<file path="config.mk">
export PLATFORM = asap7
export DESIGN_NAME = uart_wb_host
export DESIGN_NICKNAME = d
export VERILOG_FILES = /design/src/rtl/uart_wb_host.sv
export SDC_FILE = /design/constraint.sdc
export NUM_CORES = 1
export LEC_CHECK = 0
export ABC_CLOCK_PERIOD_IN_PS = 1230
export BUFFER_PORTS_ARGS = -buffer_cell BUFx2_ASAP7_75t_R
export CELL_PAD_IN_SITES_DETAIL_PLACEMENT = 0
export CELL_PAD_IN_SITES_GLOBAL_PLACEMENT = 1
export CORE_MARGIN = 0.5
export CORE_UTILIZATION = 34
export CORNER = WC
export CTS_BUF_LIST = BUFx8_ASAP7_75t_R BUFx16f_ASAP7_75t_R
export CTS_CLUSTER_DIAMETER = 25
export CTS_CLUSTER_SIZE = 12
export DETAILED_ROUTE_END_ITERATION = 8
export PLACE_DENSITY = 0.64
export SYNTH_ARGS = -nofsm -noshare
export SYNTH_HDL_FRONTEND = slang
export SYNTH_SLANG_ARGS = --single-unit
</file>
<file path="constraint.sdc">
# times in ps, capacitances in fF
create_clock -name i_clk -period 1230 [get_ports i_clk]
set_input_delay 307.5 -clock i_clk [delete_from_list [all_inputs] [get_ports i_clk]]
set_output_delay 307.5 -clock i_clk [all_outputs]
set_load 2 [all_outputs]
</file>
<file path="src/rtl/uart_wb_host.sv">
// Wishbone host sequencer for the UART: buffers TX words in a FIFO, writes them to the
// TX register when the transmitter is idle, and reads flagged RX words onto an output stream.
module uart_wb_host #(
  parameter int unsigned G_WORD_WIDTH   = 8,
  parameter int unsigned G_FIFO_DEPTH   = 8,
  parameter int unsigned G_BUSY_TIMEOUT = 4
) (
  input  logic                            i_clk,
  input  logic                            i_rst,
  input  logic                            i_tx_valid,
  input  logic [G_WORD_WIDTH-1:0]         i_tx_data,
  output logic                            o_tx_ready,
  output logic [$clog2(G_FIFO_DEPTH):0]   o_tx_level,
  output logic                            o_rx_valid,
  output logic [G_WORD_WIDTH-1:0]         o_rx_data,
  input  logic                            i_rx_ready,
  output logic                            o_rx_overrun,
  output logic                            o_wb_we,
  output logic                            o_wb_stb,
  output logic                            o_wb_addr,
  output logic [G_WORD_WIDTH-1:0]         o_wb_data,
  input  logic                            i_wb_ack,
  input  logic [G_WORD_WIDTH-1:0]         i_wb_data,
  input  logic                            i_tx_busy,
  input  logic                            i_data_valid
);

  localparam int unsigned AW = $clog2(G_FIFO_DEPTH);
  localparam int unsigned LW = AW + 1;
  localparam int unsigned CW = $clog2(G_BUSY_TIMEOUT) + 1;

  localparam logic [1:0] S_IDLE    = 2'd0;
  localparam logic [1:0] S_TX_WR   = 2'd1;
  localparam logic [1:0] S_TX_WAIT = 2'd2;
  localparam logic [1:0] S_RX_RD   = 2'd3;

  logic [1:0]              state_q, state_d;
  logic [CW-1:0]           cnt_q, cnt_d;
  logic [LW-1:0]           wr_ptr_q, rd_ptr_q;
  logic [LW-1:0]           level_q, level_d;
  logic [G_WORD_WIDTH-1:0] mem_q [G_FIFO_DEPTH];
  logic                    dv_q, dv_prev_q;
  logic                    pending_q, pending_d;
  logic                    overrun_q, overrun_d;
  logic                    rx_valid_q, rx_valid_d;
  logic [G_WORD_WIDTH-1:0] rx_data_q, rx_data_d;
  logic                    stb_q, stb_d, we_q, we_d, addr_q, addr_d;
  logic [G_WORD_WIDTH-1:0] wdat_q, wdat_d;

  logic full_c, empty_c, push_c, pop_c, rise_c, rx_clr_c;
  logic [G_WORD_WIDTH-1:0] head_c;

  // FIFO status from the extra wrap bit of each pointer
  assign empty_c  = (wr_ptr_q == rd_ptr_q);
  assign full_c   = (wr_ptr_q[AW] != rd_ptr_q[AW]) && (wr_ptr_q[AW-1:0] == rd_ptr_q[AW-1:0]);
  assign push_c   = i_tx_valid & ~full_c;
  assign pop_c    = (state_q == S_TX_WR) & i_wb_ack;
  assign head_c   = mem_q[rd_ptr_q[AW-1:0]];
  assign rise_c   = dv_q & ~dv_prev_q;
  assign rx_clr_c = (state_q == S_RX_RD) & i_wb_ack;

  assign o_tx_ready   = ~full_c;
  assign o_tx_level   = level_q;
  assign o_rx_valid   = rx_valid_q;
  assign o_rx_data    = rx_data_q;
  assign o_rx_overrun = overrun_q;
  assign o_wb_stb     = stb_q;
  assign o_wb_we      = we_q;
  assign o_wb_addr    = addr_q;
  assign o_wb_data    = wdat_q;

  always_ff @(posedge i_clk) begin
    if (push_c) mem_q[wr_ptr_q[AW-1:0]] <= i_tx_data;
  end

  always_comb begin
    level_d = level_q;
    if (push_c && !pop_c)      level_d = level_q + LW'(1);
    else if (pop_c && !push_c) level_d = level_q - LW'(1);
  end

  // A new flag survives a coincident clear; a flag arriving on a still-pending word is lost
  always_comb begin
    pending_d = rise_c | (pending_q & ~rx_clr_c);
    overrun_d = rise_c & pending_q & ~rx_clr_c;
  end

  always_comb begin
    state_d    = state_q;
    cnt_d      = cnt_q;
    rx_valid_d = rx_valid_q & ~i_rx_ready;
    rx_data_d  = rx_data_q;
    case (state_q)
      S_IDLE: begin
        if (pending_q && !rx_valid_q)       state_d = S_RX_RD;
        else if (!empty_c && !i_tx_busy)   state_d = S_TX_WR;
      end
      S_TX_WR: begin
        if (i_wb_ack) begin
          state_d = S_TX_WAIT;
          cnt_d   = '0;
        end
      end
      S_TX_WAIT: begin
        if (i_tx_busy || cnt_q == CW'(G_BUSY_TIMEOUT - 1)) state_d = S_IDLE;
        else                                              cnt_d   = cnt_q + CW'(1);
      end
      S_RX_RD: begin
        if (i_wb_ack) begin
          rx_data_d  = i_wb_data;
          rx_valid_d = 1'b1;
          state_d    = S_IDLE;
        end
      end
      default: state_d = S_IDLE;
    endcase
    // Bus outputs registered alongside the state so they carry no decode glitches
    stb_d  = (state_d == S_TX_WR) || (state_d == S_RX_RD);
    we_d   = (state_d == S_TX_WR);
    addr_d = (state_d == S_RX_RD);
    wdat_d = (state_d == S_TX_WR) ? head_c : '0;
  end

  always_ff @(posedge i_clk or posedge i_rst) begin
    if (i_rst) begin
      state_q    <= S_IDLE;
      cnt_q      <= '0;
      wr_ptr_q   <= '0;
      rd_ptr_q   <= '0;
      level_q    <= '0;
      dv_q       <= 1'b0;
      dv_prev_q  <= 1'b0;
      pending_q  <= 1'b0;
      overrun_q  <= 1'b0;
      rx_valid_q <= 1'b0;
      rx_data_q  <= '0;
      stb_q      <= 1'b0;
      we_q       <= 1'b0;
      addr_q     <= 1'b0;
      wdat_q     <= '0;
    end else begin
      state_q    <= state_d;
      cnt_q      <= cnt_d;
      if (push_c) wr_ptr_q <= wr_ptr_q + LW'(1);
      if (pop_c)  rd_ptr_q <= rd_ptr_q + LW'(1);
      level_q    <= level_d;
      dv_q       <= i_data_valid;
      dv_prev_q  <= dv_q;
      pending_q  <= pending_d;
      overrun_q  <= overrun_d;
      rx_valid_q <= rx_valid_d;
      rx_data_q  <= rx_data_d;
      stb_q      <= stb_d;
      we_q       <= we_d;
      addr_q     <= addr_d;
      wdat_q     <= wdat_d;
    end
  end

endmodule

</file>
Word level (Yosys, flattened, before mapping)
Memory sizes are Yosys's and may differ from the RTL's.
Index checks and enable logic that the tools add are counted.
W data, S select, Z words.
{"block": "op_classes", "addsub": 5, "n_bitwise": 13, "eq_ne": 11, "reduce_logical": 17, "mux": 16}
{"cell": "$add A4 B1 Y4 const B", "n": 3}
{"cell": "$mux W2", "n": 5}
{"cell": "$and A1 B1 Y1", "n": 8}
{"cell": "$mux W4", "n": 2}
{"cell": "$mux W8", "n": 1}
{"cell": "$pmux W2 S4", "n": 1}
{"cell": "$eq A2 B2 Y1 const B", "n": 3}
{"cell": "$mux W3", "n": 2}
{"cell": "$pmux W3 S2", "n": 1}
{"cell": "$logic_and A1 B1 Y1", "n": 5}
{"cell": "$logic_not A1 Y1", "n": 5}
{"cell": "$eq A2 B1 Y1 const B", "n": 2}
{"cell": "$eq A4 B4 Y1", "n": 1}
{"cell": "$mux W1", "n": 4}
{"cell": "$ne A2 B2 Y1 const B", "n": 2}
{"cell": "$not A1 Y1", "n": 4}
{"cell": "$reduce_bool A2 Y1", "n": 2}
{"cell": "$sub A4 B1 Y4 const B", "n": 1}
{"cell": "$add A3 B1 Y3 const B", "n": 1}
{"cell": "$eq A3 B2 Y1 const B", "n": 1}
{"cell": "$eq A3 B3 Y1", "n": 1}
{"cell": "$reduce_and A3 Y1", "n": 1}
{"cell": "$logic_not A2 Y1", "n": 1}
{"cell": "$logic_or A1 B1 Y1", "n": 2}
{"cell": "other kinds (3)", "n": 3}
{"block": "word_totals", "word_cells": 78, "memories": 1, "output_inout_bits": 26, "regBits": 41, "inputBits": 23, "ram_bits": 64}
{"name": "mem_q", "depth": 8, "width": 8, "rd": 1, "rd_ports_with_merged_regs": 0, "wr": 1, "line_no": "41", "source": "logic [G_WORD_WIDTH-1:0] mem_q [G_FIFO_DEPTH];"}

Longest topological paths before layout
Gate-level depths: netlist of the first run.
{"block": "logic_depth", "depth_word": 8, "mapped_depth": 11, "ltp_nobuf": 10}

Least setup slack after synthesis of the first run
OpenSTA, ideal clock, no wires.
{"block": "synth_path", "kind": "reg-to-output", "from": "register wr_ptr_q[2]", "to": "output port o_tx_ready", "path_stages_with_launch": 7, "path_slack_ps": 574.6, "arrival_time_ps": 347.9, "required_ps": 922.5, "path_buffers": 3, "cell_sequence": "DFFASRHQNx1 > BUFx6f > XNOR2x2 > AND4x2 > INVx2 > BUFx3 > BUFx2"}
{"block": "synth_between", "elab_chain_cells": 3}
{"element": "from (decl)", "line_no": "39", "source": "logic [LW-1:0] wr_ptr_q, rd_ptr_q;"}
{"element": "from (signal assigned)", "line_no": "144", "source": "if (push_c) wr_ptr_q <= wr_ptr_q + LW'(1);"}
{"element": "$eq A3 B3 Y1", "line_no": "55", "source": "assign full_c = (wr_ptr_q[AW] != rd_ptr_q[AW]) && (wr_ptr_q[AW-1:0] == rd_ptr_q[AW-1:0]);"}
{"element": "$logic_and A1 B1 Y1", "line_no": "55"}
{"element": "$not A1 Y1", "line_no": "62", "source": "assign o_tx_ready = ~full_c;"}
{"element": "to (decl)", "line_no": "12", "source": "output logic o_tx_ready,"}
No other way between the ends.

Worst setup path in the final report of the first run
{"block": "layout_path", "from": "register rd_ptr_q[1]", "to": "output port o_tx_ready"}
{"block": "layout_between", "elab_chain_cells": 3}
{"element": "from (decl)", "line_no": "39"}
{"element": "from (signal assigned)", "line_no": "145", "source": "if (pop_c) rd_ptr_q <= rd_ptr_q + LW'(1);"}
{"element": "$eq A3 B3 Y1", "line_no": "55"}
{"element": "$logic_and A1 B1 Y1", "line_no": "55"}
{"element": "$not A1 Y1", "line_no": "62"}
No other way between the ends.

==> results of run 1 <==
-- metrics by stage --
step / utilization (%) / power [W] / setup slack [ps] / hold WS (ps) / instance area, um^2
2_1_floorplan: - / 0.0003518 / 574.6 / 72.82 / 73.86
3_3_place_gp: 36.73 / 0.0003566 / 490.3 / 76.83 / 76.36
3_5_place_dp: 36.73 / 0.0003582 / 490.5 / 76.33 / 76.36
4_1_cts: 37.83 / 0.0004083 / 397.8 / 76.06 / 78.64
5_1_grt: 37.83 / 0.0004221 / 391.0 / 79.05 / 78.64
6_report: 37.83 / 0.0004068 / 415.8 / 75.38 / 78.64
-- per-layer routing --
| metal | part of all wire (%) | track usage [%] |
|---|---|---|
| M2 | 43 | 15.48 |
| M3 | 47 | 12.48 |
| M4 | 6.2 | 2.056 |
| M5 | 3.3 | 2.232 |
| M6 | 0 | 0 |
| M7 | 0 | 0 |
-- final cells by class --
cell class	instances	area [um^2]	share of cell area (%)
Clock buffer	11	1.925	2.447
Inverter	76	3.383	4.301
Tie cell	40	1.750	2.225
Multi-Input combinational cell	305	30.55	38.84
Timing Repair Buffer	51	3.762	4.783
Sequential cell	104	33.83	43.01
Clock inverter	5	0.3645	0.4635
Tap cell	106	3.091	3.930
-- logic make-up after synthesis --
family | after synthesis | share of synthesized area [%]
DFF | 104 | 46.88
other | 1 | 0.06062
buffers and inverters | 121 | 10.73
adders and majority gates | 1 | 0.2829
and+or+nand+nor | 152 | 19.62
xor gates and xnor gates | 17 | 3.799
AOI/OAI and AO/OA | 135 | 18.63
-- sequential cells by signal, summed over array words and instances, names as in the netlist, 2 cells and up --
signal,flops
mem_q,64
o_rx_data,8
o_wb_data,8
o_tx_level,4
rd_ptr_q,4
wr_ptr_q,4
cnt_q,3
state_q,2
-- power by group through the flow --
stage                      clock, W  combinational, W  sequential (W)
after floorplan                   0          0.000187        0.000165
after CTS                 0.0000519          0.000186        0.000170
final                     0.0000511          0.000186        0.000170
after detailed placement          0          0.000186        0.000172
after global routing      0.0000542          0.000196        0.000172
after global placement            0          0.000185        0.000172
-- Yosys cell counts --
cell type and number:
OR3x1 15, OR2x2 1, AND3x1 10, AO32x1 1, OA21x2 27, BUFx2 22, AO221x1 1, AO21x1 67
AND2x2 3, OR5x1 4, AND5x2 2, FAx1 1, DFFASRHQNx1 40, AO22x1 1, XNOR2x2 11, AND4x1 20
NAND2x1 51, BUFx6f 12, AOI21x1 3, BUFx4f 2, NOR2x1 44, INVx2 3, AND4x2 1, BUFx3 9
OA211x2 32, DFFHQNx1 64, XOR2x1 1, OAI21x1 3, OR4x1 1, INVx1 73, XOR2x2 5, TIEHIx1 1
-- critical path, stage by stage, from the launching register on --
cell         delay [ps]
DFFASRHQNx1          83
BUFx5                88
XNOR2x2              85
AND4x2               37
INVx2                67
BUFx2                62
-- worst paths after layout --
| kind | cells past startpoint | start | slack (ps) | endpoint |
|---|---|---|---|---|
| max | 5 | rd_ptr_q[1]$_DFFE_PP0P_ | 416 | o_tx_ready |
| min | 1 | dv_q$_DFF_PP0_ | 75 | dv_prev_q$_DFF_PP0_ |
| max reg2reg | 11 | rd_ptr_q[1]$_DFFE_PP0P_ | 576 | o_tx_level[2]$_DFFE_PP0P_ |
| min reg2reg | 1 | dv_q$_DFF_PP0_ | 75 | dv_prev_q$_DFF_PP0_ |
| max in group asynchronous | 3 | i_rst | 840 | wr_ptr_q[0]$_DFFE_PP0P_ |
| min in group asynchronous | 2 | i_rst | 237 | o_wb_data[4]$_DFF_PP0_ |
==> impl_metrics.py, run 1 <==
metrics = {
    "final_layout": {
        "layout-drive-gt1-share_pct": 25.84,
        "nets": 611,
        "syn2layout_area_growth_pct": 8.992,
        "final_common_cell": "INVx1",
        "antenna_cells": 0,
        "final_cell_mix": "INVx1 (72), AO21x1 (67), DFFHQNx1 (64)",
        "fill_cells": 1022,
        "fin_cells": 698,
    },
    "synth": {
        "synth_area_leaders": "DFFHQNx1 (26%), DFFASRHQNx1 (21%), AO21x1 (8.1%), NAND2x1 (6.2%), NOR2x1 (5.3%)",
        "netlist_instances": 531,
        "yosysWarnings": 1,
        "synth_top_area_cell": "DFFHQNx1",
        "synth-seq-cells": 104,
        "syn_avg_cell_area_um2": 0.1359,
        "syn_area_um2": 72.16,
        "yosys.cell_types.count": 32,
        "post-synth-top-area-fraction_pct": 25.86,
        "seq_area_frac_synth_pct": 46.88,
    },
    "timing": {
        "worst_slew_pin_slew_ps": 245.8,
        "fmax_ghz": 1.228,
        "fin_setup_tns_ps": 0,
        "finalMaxSlewViolations": 0,
        "rsz0062_at_grt": "false",
        "setup_viol": 0,
        "skew_ps": 5.114,
        "hold_viol": 0,
        "period_minus_slack_ps": 814.2,
        "timing.final.crit_share_pct": 66.20,
        "relSlewSlack_pct": 23.19,
    },
    "grt": {
        "grt.total_usage_pct": 6.563,
        "grt_overflow": 0,
        "grt_max_degree": 69,
        "grt_pass1_wl_um": 2024,
        "grt_pass1_vias": 4108,
    },
    "die": {
        "initial_utilization_pct": 34.71,
        "dieArea_um2": 242.3,
        "fp.dieH_um": 15.57,
        "row_count": 53,
        "core_area_um2": 207.9,
        "die_w_um": 15.57,
        "io_pins": 49,
    },
    "job": {
        "maxCapViolCount": 0,
    },
    "power": {
        "p_per_area_nw_per_um2": 5173,
        "seqPwrFrac_pct": 41.7,
        "intPower_w": 0.0002645,
        "p_leak_nw": 749.0,
        "power_frac_comb_pct": 45.7,
        "p_sw_share_pct": 34.79,
        "p_clk_share_pct": 12.6,
        "ir_drop_uv": 1210,
        "netSwitchingPower_w": 0.0001415,
    },
    "drt": {
        "wl_m2_um": 558,
        "drtPass1Iterations": 4,
        "vias": 4511,
        "avgRoutedWirePerCell_um": 1.838,
        "m4_length_um": 79,
        "drc": 0,
        "ant_nets": 0,
        "viasPerCell": 6.463,
        "drt_iter0_markers": 191,
        "totalWireLength_um": 1283,
        "m3_length_um": 602,
    },
    "cts": {
        "postCtsSetupRepairBufs": 0,
        "cts.sinks": 104,
        "cts_hold_buf": 0,
        "numCtsBuffers": 9,
        "clk_latency_ps": 80,
        "cts_htree_levels": 3,
        "clockBufferDepth": 2,
        "clkTransAtPathRegs_ps": 28,
        "cts_tree": "done",
        "root_buffer": "BUFx8",
        "post_cts_resized": 0,
    },
    "critical_path": {
        "path_max_fanout": 68,
        "required_ps": 923,
        "crit_path_start_kind": "flip-flop",
        "crit_path_end_kind": "output pin",
        "worstPathArrival_ps": 507,
        "crit_type": "reg -> out",
    },
    "place": {
        "placed_cells": 682,
        "hpwlAfterDp_um": 892.2,
        "io_buffers": 48,
        "place_congestion": 0.5518,
    },
    "hold_path": {
        "hold_path_class": "reg -> reg",
    },
    "run_status": {
        "outcome": "finished, final reports clean",
    },
}
No activity file was read; power rests on OpenSTA's default activity.
==> inputs of run 2 (changes only) <==
Settings changed: ABC_AREA from default to 1, ABC_CLOCK_PERIOD_IN_PS 1230 to 710, PLACE_DENSITY 0.64 to 0.66.
Clock period 1230 ps to 710 ps, I/O delays scaled along.
==> run 2 against run 1 <==
Effect of this change: critical path type is now reg -> reg; utilization up 0.39 points; final cell count up 4.3%; die area up 2.4%; non-clock buffer count up 8.
==> impl_metrics.py, run 2 <==
metrics = {
    "critical_path": {
        "crit_path_end_kind": "flip-flop",
        "crit_chain": "XOR2x1 > NOR3x1 > AOI21x1 > NAND2x1 > FAx1 > INVx1 > AOI21x1 > NOR3x1 > NOR2x1",
        "rr_worst_depth": 9,
        "crit_slowest_cell": "DFFASRHQNx1",
        "path_max_fanout": 13,
        "crit_path_start_kind": "flip-flop",
        "worstPathArrival_ps": 643,
        "required_ps": 762,
        "slowest_delay_ps": 135,
        "crit_type": "reg -> reg",
    },
    "grt": {
        "grt_pass1_vias": 4487,
        "grt_pass1_wl_um": 2257,
        "grt.total_usage_pct": 7.251,
        "grt_max_degree": 33,
        "grt_overflow": 0,
    },
    "synth": {
        "post-synth-top-area-fraction_pct": 25.23,
        "yosysWarnings": 1,
        "syn_avg_cell_area_um2": 0.1357,
        "seq_area_frac_synth_pct": 45.72,
        "synth_top_area_cell": "DFFHQNx1",
        "netlist_instances": 545,
        "synth.top_cells.by_count": "AO21x1 (116), DFFHQNx1 (64), INVx1 (63), NAND2x1 (63), DFFASRHQNx1 (40)",
        "syn_area_um2": 73.98,
        "async_flop_share_pct": 38.46,
        "yosysMostFrequentCell": "AO21x1",
        "synth_flop_cell": "DFFHQNx1",
        "synth-seq-cells": 104,
        "synth_area_leaders": "DFFHQNx1 (25%), DFFASRHQNx1 (20%), AO21x1 (14%), NAND2x1 (7.4%), OAI21x1 (5.7%)",
        "yosys.cell_types.count": 28,
    },
    "final_layout": {
        "antenna_cells": 0,
        "final_common_cell": "AO21x1",
        "layout-drive-gt1-share_pct": 19.03,
        "syn2layout_area_growth_pct": 10.64,
        "nets": 639,
        "final_cell_mix": "AO21x1 (116), DFFHQNx1 (64), NAND2x1 (63)",
        "largest_reg_flops": 64,
    },
    "hold_path": {
        "hold_path_class": "reg -> reg",
        "holdPathStages": 1,
    },
    "drt": {
        "drc": 0,
        "drt_iter0_markers": 118,
        "vias": 4675,
        "ant_nets": 0,
        "viasPerCell": 6.422,
        "drtPass1Iterations": 3,
        "avgRoutedWirePerCell_um": 1.957,
        "totalWireLength_um": 1425,
    },
    "cts": {
        "numCtsBuffers": 9,
        "postCtsSetupRepairBufs": 0,
        "clkTransAtPathRegs_ps": 30,
        "cts.sinks": 104,
        "post_cts_resized": 0,
        "cts_htree_levels": 3,
        "cts_tree": "done",
        "root_buffer": "BUFx8",
        "clockBufferDepth": 2,
        "clk_latency_ps": 80,
        "cts_hold_buf": 0,
    },
    "timing": {
        "skew_ps": 6.014,
        "worst_slew_pin_slew_ps": 202.8,
        "hold_viol": 0,
        "relSlewSlack_pct": 36.63,
        "timing.final.crit_share_pct": 83.22,
        "rsz0062_at_grt": "false",
        "fmax_ghz": 1.692,
        "finalMaxSlewViolations": 0,
        "setup_viol": 0,
        "fin_setup_tns_ps": 0,
        "period_minus_slack_ps": 590.9,
    },
    "power": {
        "p_leak_nw": 783.0,
        "p_total_w": 0.0007184,
        "p_per_area_nw_per_um2": 8777,
        "ir_drop_uv": 2569,
    },
    "die": {
        "io_pins": 49,
        "fp.dieH_um": 15.75,
        "initial_utilization_pct": 34.55,
        "row_count": 54,
        "die_w_um": 15.75,
        "core_area_um2": 214.2,
        "dieArea_um2": 248.1,
    },
    "job": {
        "maxCapViolCount": 0,
    },
    "place": {
        "hpwlAfterDp_um": 1064,
        "io_buffers": 48,
        "place_congestion": 0.5422,
    },
    "run_status": {
        "outcome": "finished, final reports clean",
    },
}
[run 2: changes by cell type after synthesis, moves of 7 or more]
cell and change:
AND4x1 -18, OR3x1 +11, OA21x2 -17, OA211x2 -32, AND3x1 +8, INVx1 -10
XNOR2x2 -7, AOI21x1 +11, NAND2x1 +12, NOR2x1 -34, OAI21x1 +33, AO21x1 +49
NAND2x2 +13
[run 2: final timing paths]
check,slack [ps],startpoint,end
min reg2reg,76,dv_q$_DFF_PP0_,dv_prev_q$_DFF_PP0_
min,76,dv_q$_DFF_PP0_,dv_prev_q$_DFF_PP0_
max in group asynchronous,424,i_rst,o_wb_data[4]$_DFF_PP0_
max reg2reg,119,wr_ptr_q[1]$_DFFE_PP0P_,o_tx_level[2]$_DFFE_PP0P_
min in group asynchronous,138,i_rst,o_tx_level[1]$_DFFE_PP0P_
max,119,wr_ptr_q[1]$_DFFE_PP0P_,o_tx_level[2]$_DFFE_PP0P_
[run 2: where the power goes]
| group | switching, W | internal (W) | total (W) | leakage, nW |
|---|---|---|---|---|
| Clock | 0.0000493 | 0.0000383 | 0.0000876 | 40.7 |
| Sequential | 0.0000467 | 0.000245 | 0.000292 | 289 |
| Combinational | 0.000180 | 0.000159 | 0.000339 | 454 |
[run 2: per-layer routing]
layer,GRT usage (%),routed length [um],vias to the layer above
M1,-,-,1858
M2,16.86,598,2637
M3,15.21,726,160
M4,1.839,84,20
M5,1.226,16,0
M6,0,0,0
M7,0,0,-
[run 2: metrics by stage]
step                hold slack (ps)  util, %  worst slack, ps  instance area (um^2)  cells
finish                        75.77    38.22            119.1                 81.85    728
global route                  78.91    38.22            91.78                 81.85    728
CTS                           76.15    38.22            114.3                 81.85    728
detailed placement            76.48    37.18            116.0                 79.62    712
global placement              75.45    37.18            125.6                 79.62    712
floorplan                     72.86        -            181.1                 75.68    584
[run 2: layout make-up]
type	count	area, um^2
clock buffer	9	1.575
clock inverter	7	0.6561
fill	1056	132.3
inverter	65	2.931
multi-input combinational	336	33.67
sequential	104	33.83
tap	108	3.149
tie	40	1.750
timing repair buffer	59	4.301
[run 2: critical path, delay by kind of cell, from the launching register on]
kind / cells / cell delay, ps
DFF: 1 / 135
adders and majority gates: 1 / 62
buffers and inverters: 1 / 29
and+or+nand+nor: 4 / 149
xor gates and xnor gates: 1 / 53
AOI/OAI and AO/OA: 2 / 132
[run 2: logic make-up after synthesis]
logic type / synth area share (%)
AOI/OAI and AO/OA: 23.16
and+or+nand+nor: 18.55
buffers and inverters: 8.711
DFF: 45.72
xor gates and xnor gates: 3.528
adders and majority gates: 0.2759
other: 0.05912
==> inputs of run 3 (changes only) <==
Settings changed: ABC_CLOCK_PERIOD_IN_PS 710 to 490.
Clock period 710 ps to 490 ps, I/O delays scaled along.
==> run 3 against run 2 <==
Effect of this change: flip-flop and latch count did not move; critical path depth fell by 1; die area did not move; via count rose by 3.1%; first-iteration DRC count rose by 20%; cell area rose by 2.8%; final cell count rose by 2.2%; fmax rose by 27%.
==> impl_metrics.py, run 3 (synthesis gave the netlist of run 2 again) <==
metrics = {
    "grt": {
        "grt_overflow": 0,
        "grt_max_degree": 35,
        "grt.total_usage_pct": 7.431,
        "m4_usage_pct": 2.190,
        "grt_pass1_wl_um": 2314,
        "grt_busiest_layer": "M2",
        "grt_pass1_vias": 4572,
        "grt_use_m3_pct": 14.94,
        "use_m2_pct": 17.96,
    },
    "cts": {
        "cts_hold_buf": 0,
        "post_cts_resized": 0,
        "cts_htree_levels": 3,
        "cts_tree": "done",
        "clk_latency_ps": 81,
        "cts.sinks": 104,
        "postCtsSetupRepairBufs": 0,
        "clkTransAtPathRegs_ps": 31,
        "numCtsBuffers": 9,
        "root_buffer": "BUFx8",
        "clockBufferDepth": 2,
    },
    "die": {
        "initial_utilization_pct": 34.55,
        "fp.dieH_um": 15.75,
        "die_w_um": 15.75,
        "core_area_um2": 214.2,
        "dieArea_um2": 248.1,
        "io_pins": 49,
        "row_count": 54,
    },
    "timing": {
        "hold_viol": 0,
        "relSlewSlack_pct": 52.08,
        "setup_viol": 0,
        "finalMaxSlewViolations": 0,
        "setup_ws_ps": 24.26,
        "rsz0062_at_grt": "false",
        "fmax_ghz": 2.147,
        "period_minus_slack_ps": 465.7,
        "timing.final.crit_share_pct": 95.05,
        "worst_slew_pin_slew_ps": 153.4,
        "skew_ps": 5.375,
        "whs_ps": 41.25,
    },
    "critical_path": {
        "worstPathArrival_ps": 537,
        "crit_slowest_cell": "DFFASRHQNx1",
        "cpLargestDelayFamily": "simple AND/OR/NAND/NOR gates",
        "crit_type": "reg -> reg",
        "cpMostUsedCell": "AOI21x1",
        "crit_path_end_kind": "flip-flop",
        "slowest_delay_ps": 117,
        "crit_path_start_kind": "flip-flop",
        "path_buf_inv": 3,
        "r2r_setup_slack_ps": 24,
        "path_max_fanout": 9,
        "crit_chain": "INVx2 > AND3x1 > BUFx2 > AOI21x1 > INVx1 > NOR2x1 > NAND2x2 > AOI21x1",
        "required_ps": 561,
    },
    "job": {
        "maxCapViolCount": 0,
    },
    "power": {
        "ir_drop_uv": 2961,
        "p_total_w": 0.001074,
        "p_leak_nw": 820.9,
        "p_per_area_nw_per_um2": 12760,
    },
    "drt": {
        "drc": 0,
        "drt_iter0_markers": 142,
        "drtPass1Iterations": 4,
        "vias": 4820,
        "ant_nets": 0,
        "viasPerCell": 6.478,
        "avgRoutedWirePerCell_um": 1.974,
        "totalWireLength_um": 1469,
    },
    "final_layout": {
        "fin_cells": 744,
        "layout-drive-gt1-share_pct": 21.23,
        "largest_reg_flops": 64,
        "final_area_um2": 84.16,
        "syn2layout_area_growth_pct": 13.76,
        "nets": 655,
        "antenna_cells": 0,
        "final_common_cell": "AO21x1",
        "final_cell_mix": "AO21x1 (116), BUFx2 (65), DFFHQNx1 (64)",
    },
    "place": {
        "pre_cts_ws_ps": 25.69,
        "hpwlAfterDp_um": 1072,
        "place_congestion": 0.5322,
        "placed_cells": 728,
        "io_buffers": 48,
        "dpl_cell_area_um2": 81.18,
    },
    "run_status": {
        "outcome": "finished, final reports clean",
    },
    "hold_path": {
        "hold_path_class": "in -> reg",
    },
}
-- run 3: worst paths after layout --
| path | from | depth (start not counted) | end |
|---|---|---|---|
| setup / recovery | state_q[0]$_DFF_PP0_ | 8 | o_wb_data[7]$_DFF_PP0_ |
| hold / removal | i_data_valid | 1 | dv_q$_DFF_PP0_ |
| setup reg to reg | state_q[0]$_DFF_PP0_ | 8 | o_wb_data[7]$_DFF_PP0_ |
| hold reg to reg | dv_q$_DFF_PP0_ | 1 | dv_prev_q$_DFF_PP0_ |
| max in group asynchronous | i_rst | 3 | o_rx_overrun$_DFF_PP0_ |
| min in group asynchronous | i_rst | 2 | o_tx_level[2]$_DFFE_PP0P_ |
-- run 3: metal layers --
layer | wire (um) | vias to the layer above
M7 | 0 | -
M6 | 0 | 0
M5 | 16 | 0
M4 | 92 | 22
M3 | 732 | 172
M2 | 628 | 2735
M1 | - | 1891
-- run 3: layout make-up --
cell class                 instances  area, um^2
fill                            1090       130.0
tap                              108       3.149
inverter                          65       2.945
clock inverter                     6       1.079
timing repair buffer              75       5.847
sequential                       104       33.83
clock buffer                      10       1.895
tie                               40       1.750
multi-input combinational        336       33.67
-- run 3: through the flow --
stage	utilization, %	setup TNS, ps
5_1_grt	39.30	0
4_1_cts	39.30	0
3_3_place_gp	37.91	0
6_report	39.30	0
3_5_place_dp	37.91	0
2_1_floorplan	-	-8.255
-- run 3: power by group --
part           switching, W  total, W  internal (W)  leakage [nW]
combinational      0.000274  0.000518      0.000243           484
clock             0.0000758  0.000143     0.0000667          47.9
sequential        0.0000591  0.000414      0.000354           289
total              0.000409   0.00107      0.000664           821
